==> config.mk <==
export PLATFORM = asap7
export DESIGN_NAME = chess_bcd_countdown
export DESIGN_NICKNAME = d
export VERILOG_FILES = /design/src/rtl/chess_clock_pkg.sv /design/src/rtl/bcd_mmss_step.sv /design/src/rtl/chess_bcd_countdown.sv
export SDC_FILE = /design/constraint.sdc
export NUM_CORES = 1
export LEC_CHECK = 0
export ABC_AREA = 1
export BUFFER_PORTS_ARGS = -buffer_cell BUFx4_ASAP7_75t_R
export CAP_MARGIN = 5
export CORE_ASPECT_RATIO = 2
export CORE_MARGIN = 1
export CORE_UTILIZATION = 50
export CORNER = BC
export CTS_BUF_LIST = BUFx4_ASAP7_75t_R BUFx8_ASAP7_75t_R
export DETAILED_ROUTE_END_ITERATION = 10
export HOLD_SLACK_MARGIN = 15.0
export PLACE_DENSITY_LB_ADDON = 0.12
export SLEW_MARGIN = 20
export SYNTH_ARGS = -nofsm -noshare
export SYNTH_HDL_FRONTEND = slang
export SYNTH_SLANG_ARGS = --single-unit
==> constraint.sdc <==
# times in ps, capacitances in fF
create_clock -name CLK -period 2270 [get_ports CLK]
set_input_delay 227 -clock CLK [delete_from_list [all_inputs] [get_ports CLK]]
set_output_delay 227 -clock CLK [all_outputs]
set_load 0.5 [all_outputs]
==> src/rtl/chess_clock_pkg.sv <==
// chess_clock_pkg: shared state encoding, BCD limits and tick divisor for the chess clock
package chess_clock_pkg;
  typedef enum logic [1:0] {ST_IDLE, ST_RUN, ST_PAUSE, ST_EXPIRED} state_t;
  localparam logic [3:0] BCD_UNIT_MAX = 4'd9;
  localparam logic [3:0] BCD_TENS_MAX = 4'd5;
  localparam logic [15:0] MMSS_MAX = 16'h9959;
  localparam int unsigned SEC_PER_MIN = (int'(BCD_TENS_MAX) + 1) * (int'(BCD_UNIT_MAX) + 1);
  localparam int unsigned SEC_MAX = 100 * SEC_PER_MIN - 1;
  localparam int unsigned TICK_DIV = 50_000_000;
  function automatic logic [3:0] bcd_clamp(input logic [3:0] n);
    return (n > BCD_UNIT_MAX) ? BCD_UNIT_MAX : n;
  endfunction
endpackage

==> src/rtl/bcd_mmss_step.sv <==
// bcd_mmss_step: combinational MM:SS update (+INC_SEC and/or -1) with saturation at 00:00 and 99:59
module bcd_mmss_step
  import chess_clock_pkg::*;
#(
  parameter int unsigned INC_SEC = 3
) (
  input  logic [15:0] mmss_i,
  input  logic        inc_i,
  input  logic        dec_i,
  output logic [15:0] mmss_o,
  output logic        zero_o
);
  logic [13:0] total, up, net;
  logic [6:0] mm, ss;
  // Work in binary seconds; the BCD borrow/carry rules fall out of the re-split by 60 and 10.
  always_comb begin
    total = 14'(mmss_i[15:12]) * 14'd600 + 14'(mmss_i[11:8]) * 14'(SEC_PER_MIN)
          + 14'(mmss_i[7:4]) * 14'd10 + 14'(mmss_i[3:0]);
    up = total + (inc_i ? 14'(INC_SEC) : 14'd0);
    net = (dec_i && up != 14'd0) ? up - 14'd1 : up;
    mm = 7'(net / 14'(SEC_PER_MIN));
    ss = 7'(net % 14'(SEC_PER_MIN));
    mmss_o = (net > 14'(SEC_MAX)) ? MMSS_MAX
           : {4'(mm / 7'd10), 4'(mm % 7'd10), 4'(ss / 7'd10), 4'(ss % 7'd10)};
    zero_o = net == 14'd0;
  end
endmodule

==> src/rtl/chess_bcd_countdown.sv <==
// chess_bcd_countdown: per-player MM:SS BCD countdown with Fischer increment and expiry flag
module chess_bcd_countdown
  import chess_clock_pkg::*;
#(
  parameter logic [7:0]  DEFAULT_MIN = 8'h05,
  parameter int unsigned INC_SEC     = 3
) (
  input  logic       CLK,
  input  logic       CLR_N,
  input  logic       CE,
  input  logic       LOAD,
  input  logic [7:0] PRESET_MIN,
  input  logic       RUN,
  input  logic       MOVE_DONE,
  output logic [3:0] digit0,
  output logic [3:0] digit1,
  output logic [3:0] digit2,
  output logic [3:0] digit3,
  output logic       EXPIRED,
  output logic       RUNNING
);
  state_t state_q, state_d;
  logic [15:0] time_q, time_d, step_mmss;
  logic step_zero, inc, dec, expired_q, running_q;
  bcd_mmss_step #(.INC_SEC(INC_SEC)) u_step (
    .mmss_i(time_q),
    .inc_i (inc),
    .dec_i (dec),
    .mmss_o(step_mmss),
    .zero_o(step_zero)
  );
  always_comb begin
    inc = !LOAD && MOVE_DONE && (state_q == ST_RUN || state_q == ST_PAUSE);
    dec = !LOAD && CE && RUN && state_q == ST_RUN;
    state_d = state_q;
    time_d = (inc || dec) ? step_mmss : time_q;
    if (LOAD) begin
      time_d = {bcd_clamp(PRESET_MIN[7:4]), bcd_clamp(PRESET_MIN[3:0]), 8'h00};
      state_d = ST_IDLE;
    end else begin
      case (state_q)
        ST_IDLE:  state_d = !RUN ? ST_IDLE : (time_q == 16'h0000) ? ST_EXPIRED : ST_RUN;
        ST_RUN:   state_d = !RUN ? ST_PAUSE : (dec && step_zero) ? ST_EXPIRED : ST_RUN;
        ST_PAUSE: state_d = RUN ? ST_RUN : ST_PAUSE;
        default:  state_d = ST_EXPIRED;
      endcase
    end
  end
  always_ff @(posedge CLK or negedge CLR_N) begin
    if (!CLR_N) begin
      state_q <= ST_IDLE;
      time_q <= {bcd_clamp(DEFAULT_MIN[7:4]), bcd_clamp(DEFAULT_MIN[3:0]), 8'h00};
      expired_q <= 1'b0;
      running_q <= 1'b0;
    end else begin
      state_q <= state_d;
      time_q <= time_d;
      expired_q <= state_d == ST_EXPIRED;
      running_q <= state_d == ST_RUN;
    end
  end
  assign {digit3, digit2, digit1, digit0} = time_q;
  assign EXPIRED = expired_q;
  assign RUNNING = running_q;
endmodule

Yosys cells after proc, flatten, opt, wreduce, memory -nomap -nowiden
Index checks and enable logic that the tools add are counted.

Flip-flop bits (word level): 20. Bits in latches: 0. Memory bits (writable): 0. Memory bits (read-only): 0. Input bits: 14. Output and inout port bits: 18. Word-level logic and storage cells: 54. Memories kept: 0.

$add $sub $neg: 5. Multipliers: 3. Div/mod/pow operators: 6. Order comparisons: 3. Equality and inequality tests: 4. Shift-type cells: 0. Muxes and demuxes: 14. Bitwise logic cells: 0. Reduce and logical (&&, ||, !) cells: 15.

Operators by type and width (number): $mux 16 (3); $logic_not 16->1 (1); $add 14x10->14 (1); $add 14x14->14 (1); $add 14x4->14 (1); $add 14x8->14 (1); $div 14x6->14 const B (1); $div 7x4->7 const B (2); $gt 14x13->1 const B (1); $logic_not 14->1 (1); $mod 14x6->14 const B (1); $mod 7x4->7 const B (2); $mux 14 (1); $mux 2 (7); $reduce_bool 14->1 (1); $sub 14x1->14 const B (1); $mul 4x7->11 const B (1); $gt 4x4->1 const B (2); $mul 4x4->8 const B (1); $mux 4 (2); $logic_and 1x1->1 (7); $mul 4x3->7 const B (1); $pmux 2 s3 (1); $eq 2x1->1 const B (2); 5 further kinds (7).

Logic depth before layout (Yosys ltp)
Gate-level depths: netlist (run 1).

Word-level depth: 15. Mapped depth: 59.

Cells and area by module
A second synthesis (run 1) with hierarchy kept.

Cells, all modules: 751. Area total of the unflattened synthesis: 81.998 um^2.

By module, submodules not included: bcd_mmss_step (times used 1, cells an instance 598, area each 62.184 um^2, seq. area each 0.000 um^2); chess_bcd_countdown (times used 1, cells an instance 153, area each 19.814 um^2, seq. area each 7.582 um^2).

Worst setup path before layout (run 1)
OpenSTA, ideal clock, no wires.

Kind: input-to-reg. Start: in LOAD. End: reg time_q[1]. Data arrival time: 1165.1 ps. Data required time: 2255.0 ps. Slack: 1089.8 ps. Stages on the path: 52. Path through: BUFx2 -> INVx1 -> NAND2x1 -> AOI21x1 -> INVx2 -> FAx1 -> NAND3x1 -> FAx1 -> INVx1 -> NAND2x1 -> AOI21x1 -> NAND3x1 -> NOR2x1 -> NAND2x1 -> AOI21x1 -> NAND2x1 -> NOR2x1 -> NAND2x1 -> (+16 left out) -> AOI21x1 -> NAND2x1 -> AOI21x1 -> AOI21x1 -> XOR2x1 -> NAND2x2 -> OAI21x1 -> XOR2x2 -> XOR2x1 -> NOR2x1 -> NOR2x2 -> NAND2x2 -> NOR2x1 -> OAI21x1 -> AOI21x1 -> OAI21x1 -> XOR2x2 -> OAI21x1.

Word-level cells in the longest chain between the ends: 13. Elaborated cells between the ends (all ways): 20. Those cells by class: add/sub: 2; div: 2; order compare: 1; mux: 5; reduce/logical: 10.

RTL lines: start: declaration (RTL line chess_bcd_countdown.sv:11) `input logic LOAD,`; branches (longest 13 deep; another with $add 14x14->14); end signal: assignment (RTL line chess_bcd_countdown.sv:52) `time_q <= {bcd_clamp(DEFAULT_MIN[7:4]), bcd_clamp(DEFAULT_MIN[3:0]), 8'h00};`; end signal: assignment (RTL line chess_bcd_countdown.sv:57) `time_q <= time_d;`; end: declaration (RTL line chess_bcd_countdown.sv:23) `logic [15:0] time_q, time_d, step_mmss;`.

Parallel ways; which one is timed is not known. The select of a mux whose other input is x is not followed. A chain may end at the register's enable or synchronous reset.

Final worst setup path (run 1)
Ends and elaborated chain as after synthesis.

==> results.json, run 1 <==
{
  "design.final.nets": 756,
  "count_of_placed_standard_cells_including_taps": 853,
  "crit_top_cell": "AOI21x1_ASAP7_75t_R",
  "initial_utilization_pct": 51.1,
  "synth_top_cells_by_area": "NAND2x1_ASAP7_75t_R, NOR2x1_ASAP7_75t_R, XOR2x2_ASAP7_75t_R",
  "slew_viol_final": 0,
  "tritoncts": "done",
  "period_minus_slack_ps": 1212,
  "worst-endpoint-required_ps": 2296,
  "hold_end": "time_q[0]",
  "postSynthCellCount": 691,
  "post-cts-setup-buffers": 0,
  "syn_avg_cell_area_um2": 0.107,
  "min_delay_path_depth": 1,
  "grt_util_m4_pct": 0.602,
  "drtIter0Drc": 82,
  "coreArea_um2": 145,
  "slowest_cell_delay_on_critical_path_ps": 63,
  "detail_route.drc_violations": 0,
  "postCtsHoldBufs": 0,
  "setup_viol": 0,
  "layout-area-overhead-vs-synth_pct": 9.05,
  "worst_r2r_path_depth": 48,
  "grt_setup_unrepaired": "no",
  "final_min_period_over_clock_period_pct": 53.4,
  "numCtsBuffers": 3,
  "totalWireLength_um": 1490,
  "ys_ff_latch": 19,
  "fin_setup_tns_ps": 0,
  "groute.usage.overall_pct": 9.31,
  "drv_cap": 0,
  "synth-warning-count": 1,
  "insertedDiodeCount": 0,
  "max_clock_freq_ghz": 0.825,
  "io-pin-count": 32,
  "clock-skew-final_ps": 1.95,
  "worst_hold_startpoint": "time_q[0]",
  "cts_htree_levels": 1,
  "grt_first_pass_wirelength_um": 2500,
  "top_usage_layer_grt": "M3",
  "critPathBufInv": 4,
  "critPathSlowestCell": "FAx1_ASAP7_75t_R",
  "first_global_vias": 5481,
  "cts.clk_slew.worst_paths_ps": 17,
  "die_width_um": 10.6,
  "run_status": "completed",
  "place_worst_setup_slack_ps": 1021,
  "path_class": "primary input to register",
  "asyncSetResetFlopFracSynth_pct": 100,
  "fp.dieH_um": 19.2,
  "use_m2_pct": 15.7,
  "insertion_delay_ps": 39,
  "maxSlewHeadroom_pct": 69.6,
  "ant_nets": 0,
  "final_critical_path_setup_slack_ps": 1058,
  "core_rows": 63,
  "clock_sinks": 19,
  "drive_above_1_share_pct": 21.2,
  "dp_hpwl_um": 1340,
  "end_kind": "register",
  "worst_hold_path_class": "register to register",
  "globalRoutem3Util_pct": 25.5,
  "wl_per_cell_um": 1.74,
  "port_buffers": 30,
  "cp_max_fo": 8,
  "cts.root.buffer_cell": "BUFx4_ASAP7_75t_R",
  "layout_commonest_cell": "INVx1_ASAP7_75t_R",
  "final_cell_count_no_fill": 857,
  "drt-pass1-iter-count": 3,
  "die_area_um2": 204,
  "route.detailed.vias_per_inst": 6.28,
  "grt_overflow_total": 0,
  "clockBufferDepth": 2,
  "critical-path-top-delay-family": "simple AND/OR/NAND/NOR gates",
  "post_cts_resized": 0,
  "synth_top_area_cell": "NAND2x1_ASAP7_75t_R",
  "crit_arrival_ps": 1238,
  "total_via_count_in_the_routed_design": 5378,
  "yosys.cell_types.count": 40,
  "synth_largest_type_area_fraction_pct": 13.2,
  "r2r_end": "time_q[1]",
  "timing_hold_violations_final": 0,
  "place_congestion": 0.567,
  "worstSetupStartpointType": "primary input",
  "reg2reg_slack_ps": 1189,
  "synth-seq-area-share_pct": 9.71,
  "critical_path.reg2reg.startpoint": "time_q[14]",
  "layout_common_cells": "INVx1_ASAP7_75t_R, NAND2x1_ASAP7_75t_R, NOR2x1_ASAP7_75t_R, OAI21x1_ASAP7_75t_R, AOI21x1_ASAP7_75t_R",
  "largest_net_degree_at_the_start_of_global_routing": 20,
  "synthesis.area_um2": 74.1,
  "slew_at_the_pin_closest_to_its_max_slew_limit_ps": 97.2,
  "postSynth.topFlopCell": "DFFASRHQNx1_ASAP7_75t_R"
}
worst max-delay path by stage:
stage,from,to,slack (ps),cells after the start
6_report,LOAD,time_q[1],1058,52
2_1_floorplan,LOAD,time_q[1],1090,52
3_3_place_gp,LOAD,time_q[1],1036,52
5_1_grt,LOAD,time_q[1],1006,53
3_5_place_dp,LOAD,time_q[1],1021,52
4_1_cts,LOAD,time_q[1],1061,52
cell usage after synthesis (5+ instances only):
cell type	n
AND2x2_ASAP7_75t_R	24
AND3x1_ASAP7_75t_R	9
AND5x1_ASAP7_75t_R	6
AO21x1_ASAP7_75t_R	25
AOI21x1_ASAP7_75t_R	55
AOI22x1_ASAP7_75t_R	6
BUFx2_ASAP7_75t_R	8
DFFASRHQNx1_ASAP7_75t_R	19
FAx1_ASAP7_75t_R	10
INVx1_ASAP7_75t_R	117
NAND2x1_ASAP7_75t_R	112
NAND2x2_ASAP7_75t_R	10
NAND3x1_ASAP7_75t_R	18
NOR2x1_ASAP7_75t_R	97
OA21x2_ASAP7_75t_R	12
OAI21x1_ASAP7_75t_R	59
OAI22x1_ASAP7_75t_R	5
XNOR2x2_ASAP7_75t_R	13
XOR2x2_ASAP7_75t_R	45
layout make-up:
type                    count  area [µm²]
clock buffers               3       0.306
clock inverters             1      0.0875
flip-flops and latches     19        7.20
tie cells                  21       0.919
well taps                 126        3.67
fillers                   897        64.3
inverters                 123        5.57
multi-input cells         534        60.0
repair buffers             30        3.06
sequential cells by signal, summed over array words and instances (netlist names):
register,flops
time_q,15
state_q,2
EXPIRED,1
RUNNING,1
cells by family (layout without fill, tap and decap cells):
family	after synthesis	count (layout)	synth area share (%)
simple gates	289	289	37.7
compound gates	175	175	27.5
buf+inv	136	157	9.20
xor+xnor	60	60	13.0
flops	19	19	9.71
fa+ha+maj	10	10	2.75
other cells	2	21	0.118
layer usage:
| layer | wire, µm | part of all wire [%] | vias up |
|---|---|---|---|
| M7 | 0 | 0 | - |
| M6 | 0 | 0 | 0 |
| M5 | 27 | 1.8 | 0 |
| M4 | 37 | 2.5 | 25 |
| M3 | 977 | 66 | 123 |
| M2 | 446 | 30 | 3006 |
| M1 | - | - | 2224 |
metrics by stage:
step	hold WS (ps)	utilization (%)	area (µm²)
after floorplan	43.9	-	75.0
after global placement	49.3	55.4	80.5
after detailed placement	49.7	55.4	80.5
after CTS	49.8	55.7	80.8
after global routing	50.9	55.7	80.8
final	50.4	55.7	80.8
worst reg2reg max path, delay by kind of cell (launching register included):
family	cells	stage delay (ps)
buf+inv	1	10
fa+ha+maj	1	71
flops	1	81
xor+xnor	7	202
simple gates	20	339
compound gates	19	366
Power of run 1 is not shown: default switching activity piles up to over one toggle a cycle in this logic, so the estimate is an artifact.
==> run 2: changes to the inputs <==
==> constraint.sdc (replaced) <==
# times in ps, capacitances in fF
create_clock -name CLK -period 1040 [get_ports CLK]
set_input_delay 104 -clock CLK [delete_from_list [all_inputs] [get_ports CLK]]
set_output_delay 104 -clock CLK [all_outputs]
set_load 0.5 [all_outputs]
==> run 2 against run 1 <==
Flip-flop and latch count unchanged. Cell count increased by 5.1%. Critical path depth increased by 1. Die area unchanged. Clock-buffer cell count unchanged. Routed wire length increased by 1.7%. Hold slack got worse by 2.0 ps. Final area increased by 5.0%. Sequential share of layout area decreased by 0.42 points. Core utilization increased by 2.8 points. Global-route usage decreased by 0.14 points. Via count increased by 2.4%.
==> results.json, run 2 (synthesized netlist as in run 1, its figures left out) <==
{
  "grt_first_pass_wirelength_um": 2450,
  "ant_nets": 0,
  "final_cell_count_no_fill": 901,
  "fp.dieH_um": 19.2,
  "clockBufferDepth": 2,
  "drv_cap": 0,
  "layout_common_cells": "INVx1_ASAP7_75t_R, NAND2x1_ASAP7_75t_R, NOR2x1_ASAP7_75t_R, OAI21x1_ASAP7_75t_R, AOI21x1_ASAP7_75t_R",
  "setup_viol": 0,
  "largest_net_degree_at_the_start_of_global_routing": 20,
  "post_cts_resized": 0,
  "design.final.nets": 800,
  "count_of_placed_standard_cells_including_taps": 870,
  "registers.top_by_ff_count": "time_q",
  "period_minus_slack_ps": 1004,
  "grt_overflow_total": 0,
  "layout_top_registers": "time_q x15, state_q x2",
  "slew_at_the_pin_closest_to_its_max_slew_limit_ps": 77.3,
  "coreArea_um2": 145,
  "groute.usage.overall_pct": 9.17,
  "clock-skew-final_ps": 1.59,
  "sequential_cell_area_um2": 7.20,
  "insertion_delay_ps": 39,
  "largest_register_ff_count": 15,
  "wl_per_cell_um": 1.68,
  "worstSetupStartpointType": "primary input",
  "worst_hold_path_class": "register to register",
  "initial_utilization_pct": 51.1,
  "totalWireLength_um": 1510,
  "cts.root.buffer_cell": "BUFx4_ASAP7_75t_R",
  "insertedDiodeCount": 0,
  "die_area_um2": 204,
  "cp_max_fo": 6,
  "max_clock_freq_ghz": 0.996,
  "detail_route.drc_violations": 0,
  "multi_input_gate_area_um2": 60.0,
  "port_buffers": 30,
  "place_congestion": 0.594,
  "critPathBufInv": 8,
  "die_width_um": 10.6,
  "total_via_count_in_the_routed_design": 5508,
  "core_rows": 63,
  "worst-endpoint-required_ps": 1066,
  "maxSlewHeadroom_pct": 75.8,
  "critPathSlowestCell": "FAx1_ASAP7_75t_R",
  "postPlaceCellArea_um2": 82.0,
  "timing_hold_violations_final": 0,
  "drive_above_1_share_pct": 25.8,
  "run_status": "completed",
  "clock_sinks": 19,
  "end_kind": "register",
  "postLayoutCellArea_um2": 84.9,
  "tritoncts": "done",
  "drt-pass1-iter-count": 3,
  "fill_cell_count": 904,
  "grt_setup_unrepaired": "no",
  "dp_hpwl_um": 1360,
  "crit_arrival_ps": 1030,
  "cts_htree_levels": 1,
  "final_critical_path_setup_slack_ps": 35.8,
  "layout_commonest_cell": "INVx1_ASAP7_75t_R",
  "crit_top_cell": "NAND2x1_ASAP7_75t_R",
  "route.detailed.vias_per_inst": 6.11,
  "drtIter0Drc": 64,
  "final_min_period_over_clock_period_pct": 96.6,
  "numCtsBuffers": 3,
  "layout-area-overhead-vs-synth_pct": 14.5,
  "first_global_vias": 5449,
  "critical-path-top-delay-family": "simple AND/OR/NAND/NOR gates",
  "cts.clk_slew.worst_paths_ps": 16,
  "slowest_cell_delay_on_critical_path_ps": 51,
  "io-pin-count": 32,
  "slew_viol_final": 0,
  "place_worst_setup_slack_ps": -16.2,
  "path_class": "primary input to register"
}
## run 2: cell types whose count changed in the layout (fill, tap and decap cells not counted)
cell,previous run,this run
BUFx3_ASAP7_75t_R,0,41
BUFx6f_ASAP7_75t_R,0,3
INVx1_ASAP7_75t_R,117,116
INVx2_ASAP7_75t_R,4,5
INVx3_ASAP7_75t_R,0,1
INVx4_ASAP7_75t_R,1,0
## run 2: metrics by stage
stage	hold slack, ps	TNS [ps]	util (%)
global route	50.0	0	58.5
CTS	48.1	0	56.7
detailed placement	47.7	-47.2	56.5
global placement	47.3	-0.394	56.5
finish	48.4	0	58.5
floorplan	43.9	-4.11	-
## run 2: path summary, 6_finish.rpt
kind                            from    endpoint  slack [ps]  cells past startpoint
max reg2reg                time_q[8]   time_q[1]          40                     50
min in group asynchronous      CLR_N     EXPIRED          67                      1
max                             LOAD   time_q[1]          36                     53
max in group asynchronous      CLR_N  time_q[10]         944                      1
min                        time_q[0]   time_q[0]          48                      1
min reg2reg                time_q[0]   time_q[0]          48                      1
## run 2: routing by layer
metal,vias to the layer above,part of all wire [%],routed length [µm],global-route usage (%)
M3,114,66,1000,25.8
M7,-,0,0,0
M4,23,2.9,44,0.742
M6,0,0,0,0
M5,0,1.6,24,1.19
M2,3060,29,440,14.9
M1,2311,-,-,-
## run 2: cell type report
class | instances | share of cell area (%)
multi-input combinational | 534 | 70.7
sequential | 19 | 8.49
timing repair buffer | 74 | 8.35
inverter | 123 | 6.60
tap | 126 | 4.33
tie | 21 | 1.08
clock buffer | 3 | 0.361
clock inverter | 1 | 0.0687
## run 2: what timing repair did
action | in CTS | in global routing
setup buffers | 0 | 27
hold endpoints to repair | 0 | 0
hold buffers | 0 | 0
endpoints found under the setup margin | 0 | 4
## run 2: worst register-to-register path: cells and delay by family (launching register included)
| family | cells | stage delay (ps) |
|---|---|---|
| buffers and inverters | 7 | 112 |
| xor gates and xnor gates | 6 | 188 |
| AOI/OAI and AO/OA | 17 | 279 |
| adders and majority gates | 1 | 46 |
| and+or+nand+nor | 19 | 306 |
| DFF | 1 | 56 |
Power of run 2 is left out for the same reason.
==> run 3: changes to the inputs <==
--- a/config.mk
+++ b/config.mk
@@ -7,10 +7,11 @@
 export LEC_CHECK = 0
 export ABC_AREA = 1
 export BUFFER_PORTS_ARGS = -buffer_cell BUFx4_ASAP7_75t_R
-export CAP_MARGIN = 5
+export CELL_PAD_IN_SITES_DETAIL_PLACEMENT = 1
+export CELL_PAD_IN_SITES_GLOBAL_PLACEMENT = 1
 export CORE_ASPECT_RATIO = 2
 export CORE_MARGIN = 1
-export CORE_UTILIZATION = 50
+export CORE_UTILIZATION = 44
 export CORNER = BC
 export CTS_BUF_LIST = BUFx4_ASAP7_75t_R BUFx8_ASAP7_75t_R
 export DETAILED_ROUTE_END_ITERATION = 10
==> run 3 against run 2 <==
Core utilization decreased by 7.0 points. Cell count is 0.44% higher. Routed wire length is 11% higher. Hold slack better by 1.2 ps. Non-clock buffer count shrank 4. First-iteration DRC count is 100% higher. Clock-buffer cell count did not move.
==> results.json, run 3 (synthesized netlist as in run 1, its figures left out) <==
{
  "numCtsBuffers": 3,
  "m4_length_um": 25,
  "ant_nets": 0,
  "wl_per_cell_um": 1.86,
  "max_clock_freq_ghz": 1.00,
  "total_via_count_in_the_routed_design": 5436,
  "route.detailed.vias_per_inst": 6.01,
  "cts.root.buffer_cell": "BUFx4_ASAP7_75t_R",
  "cts.clk_slew.worst_paths_ps": 16,
  "drv_cap": 0,
  "maxSlewHeadroom_pct": 75.6,
  "timing_hold_violations_final": 0,
  "setup_viol": 0,
  "run_status": "completed",
  "die_width_um": 11.2,
  "use_m2_pct": 14.8,
  "slew_viol_final": 0,
  "slew_at_the_pin_closest_to_its_max_slew_limit_ps": 78.0,
  "detail_route.drc_violations": 0,
  "registers.top_by_ff_count": "time_q",
  "coreArea_um2": 165,
  "initial_utilization_pct": 44.9,
  "end_kind": "register",
  "io-pin-count": 32,
  "worst_hold_path_class": "register to register",
  "cts_htree_levels": 1,
  "insertion_delay_ps": 39,
  "crit_arrival_ps": 1027,
  "critPathSlowestCell": "DFFASRHQNx1_ASAP7_75t_R",
  "layout_commonest_cell": "INVx1_ASAP7_75t_R",
  "routed-wl-m3_um": 1120,
  "insertedDiodeCount": 0,
  "design.final.nets": 796,
  "grt_util_m4_pct": 0.518,
  "clock-skew-final_ps": 2.32,
  "core_rows": 67,
  "drtIter0Drc": 129,
  "period_minus_slack_ps": 1000,
  "grt_first_pass_wirelength_um": 2710,
  "path_class": "register to register",
  "hold-worst-slack_ps": 49.6,
  "fp.dieH_um": 20.4,
  "final_min_period_over_clock_period_pct": 96.2,
  "totalWireLength_um": 1680,
  "worst-endpoint-required_ps": 1067,
  "tritoncts": "done",
  "layout_top_registers": "time_q x15, state_q x2",
  "cp_max_fo": 7,
  "globalRoutem3Util_pct": 25.9,
  "die_area_um2": 228,
  "port_buffers": 30,
  "layout-area-overhead-vs-synth_pct": 14.6,
  "clock_sinks": 19,
  "crit_top_cell": "NAND2x1_ASAP7_75t_R",
  "dp_hpwl_um": 1540,
  "groute.usage.overall_pct": 9.17,
  "largest_register_ff_count": 15,
  "layout_common_cells": "INVx1_ASAP7_75t_R, NAND2x1_ASAP7_75t_R, NOR2x1_ASAP7_75t_R, OAI21x1_ASAP7_75t_R, AOI21x1_ASAP7_75t_R",
  "clockBufferDepth": 2,
  "top_usage_layer_grt": "M3",
  "slowest_cell_delay_on_critical_path_ps": 59,
  "grt_overflow_total": 0,
  "drt-pass1-iter-count": 3,
  "fill_cell_count": 1320,
  "first_global_vias": 5737,
  "worstSetupStartpointType": "register",
  "route.layer.m2.wl_um": 494,
  "largest_net_degree_at_the_start_of_global_routing": 20,
  "place_congestion": 0.551,
  "drive_above_1_share_pct": 25.7
}
-- run 3: critical path, delay by kind of cell (launching register included) --
family                   cells  cell delay [ps]
flip-flops                   1               59
adder cells (fa/ha/maj)      1               50
XOR/XNOR                     4              122
AND/OR/NAND/NOR             24              357
AO/OA/AOI/OAI               18              289
buffers and inverters        6               97
-- run 3: worst paths after layout --
kind,to,cells past startpoint,from,slack (ps)
setup / recovery,time_q[1],53,time_q[8],40
hold / removal,time_q[0],1,time_q[0],50
setup reg to reg,time_q[1],53,time_q[8],40
hold reg to reg,time_q[0],1,time_q[0],50
max in group asynchronous,time_q[10],1,CLR_N,944
min in group asynchronous,EXPIRED,1,CLR_N,67
-- run 3: repair_timing --
item                       4_1_cts  5_1_grt
hold buffers                     0        0
pin swaps                        0       13
gates resized for setup          0        2
setup endpoints to repair        1        4
setup buffers                    2       19
-- run 3: per-stage QoR --
step / utilization (%) / setup WS (ps) / TNS (ps) / area, µm² / cells
detailed placement: 49.9 / -21.3 / -66.5 / 82.4 / 880
floorplan: - / -4.11 / -4.11 / 75.0 / 710
finish: 51.4 / 39.9 / 0 / 84.9 / 905
global route: 51.4 / -3.15 / -4.55 / 84.9 / 905
CTS: 50.3 / 4.65 / 0 / 83.0 / 886
global placement: 49.9 / -4.17 / -6.44 / 82.4 / 880
-- run 3: area by class of cell --
| cell class | instances | area [µm²] | area share [%] |
|---|---|---|---|
| multi-input combinational | 534 | 60.1 | 70.8 |
| sequential | 19 | 7.20 | 8.48 |
| timing repair buffer | 70 | 6.79 | 8.00 |
| inverter | 123 | 5.60 | 6.59 |
| tap | 134 | 3.91 | 4.60 |
| tie | 21 | 0.919 | 1.08 |
| clock buffer | 3 | 0.306 | 0.361 |
| clock inverter | 1 | 0.0583 | 0.0687 |
-- run 3: metal layers --
metal,vias to the layer above,share of wire (%)
M7,-,0
M6,0,0
M5,0,2.3
M4,33,1.5
M3,83,67
M2,3016,29
M1,2304,-
Power of run 3 is left out for the same reason.
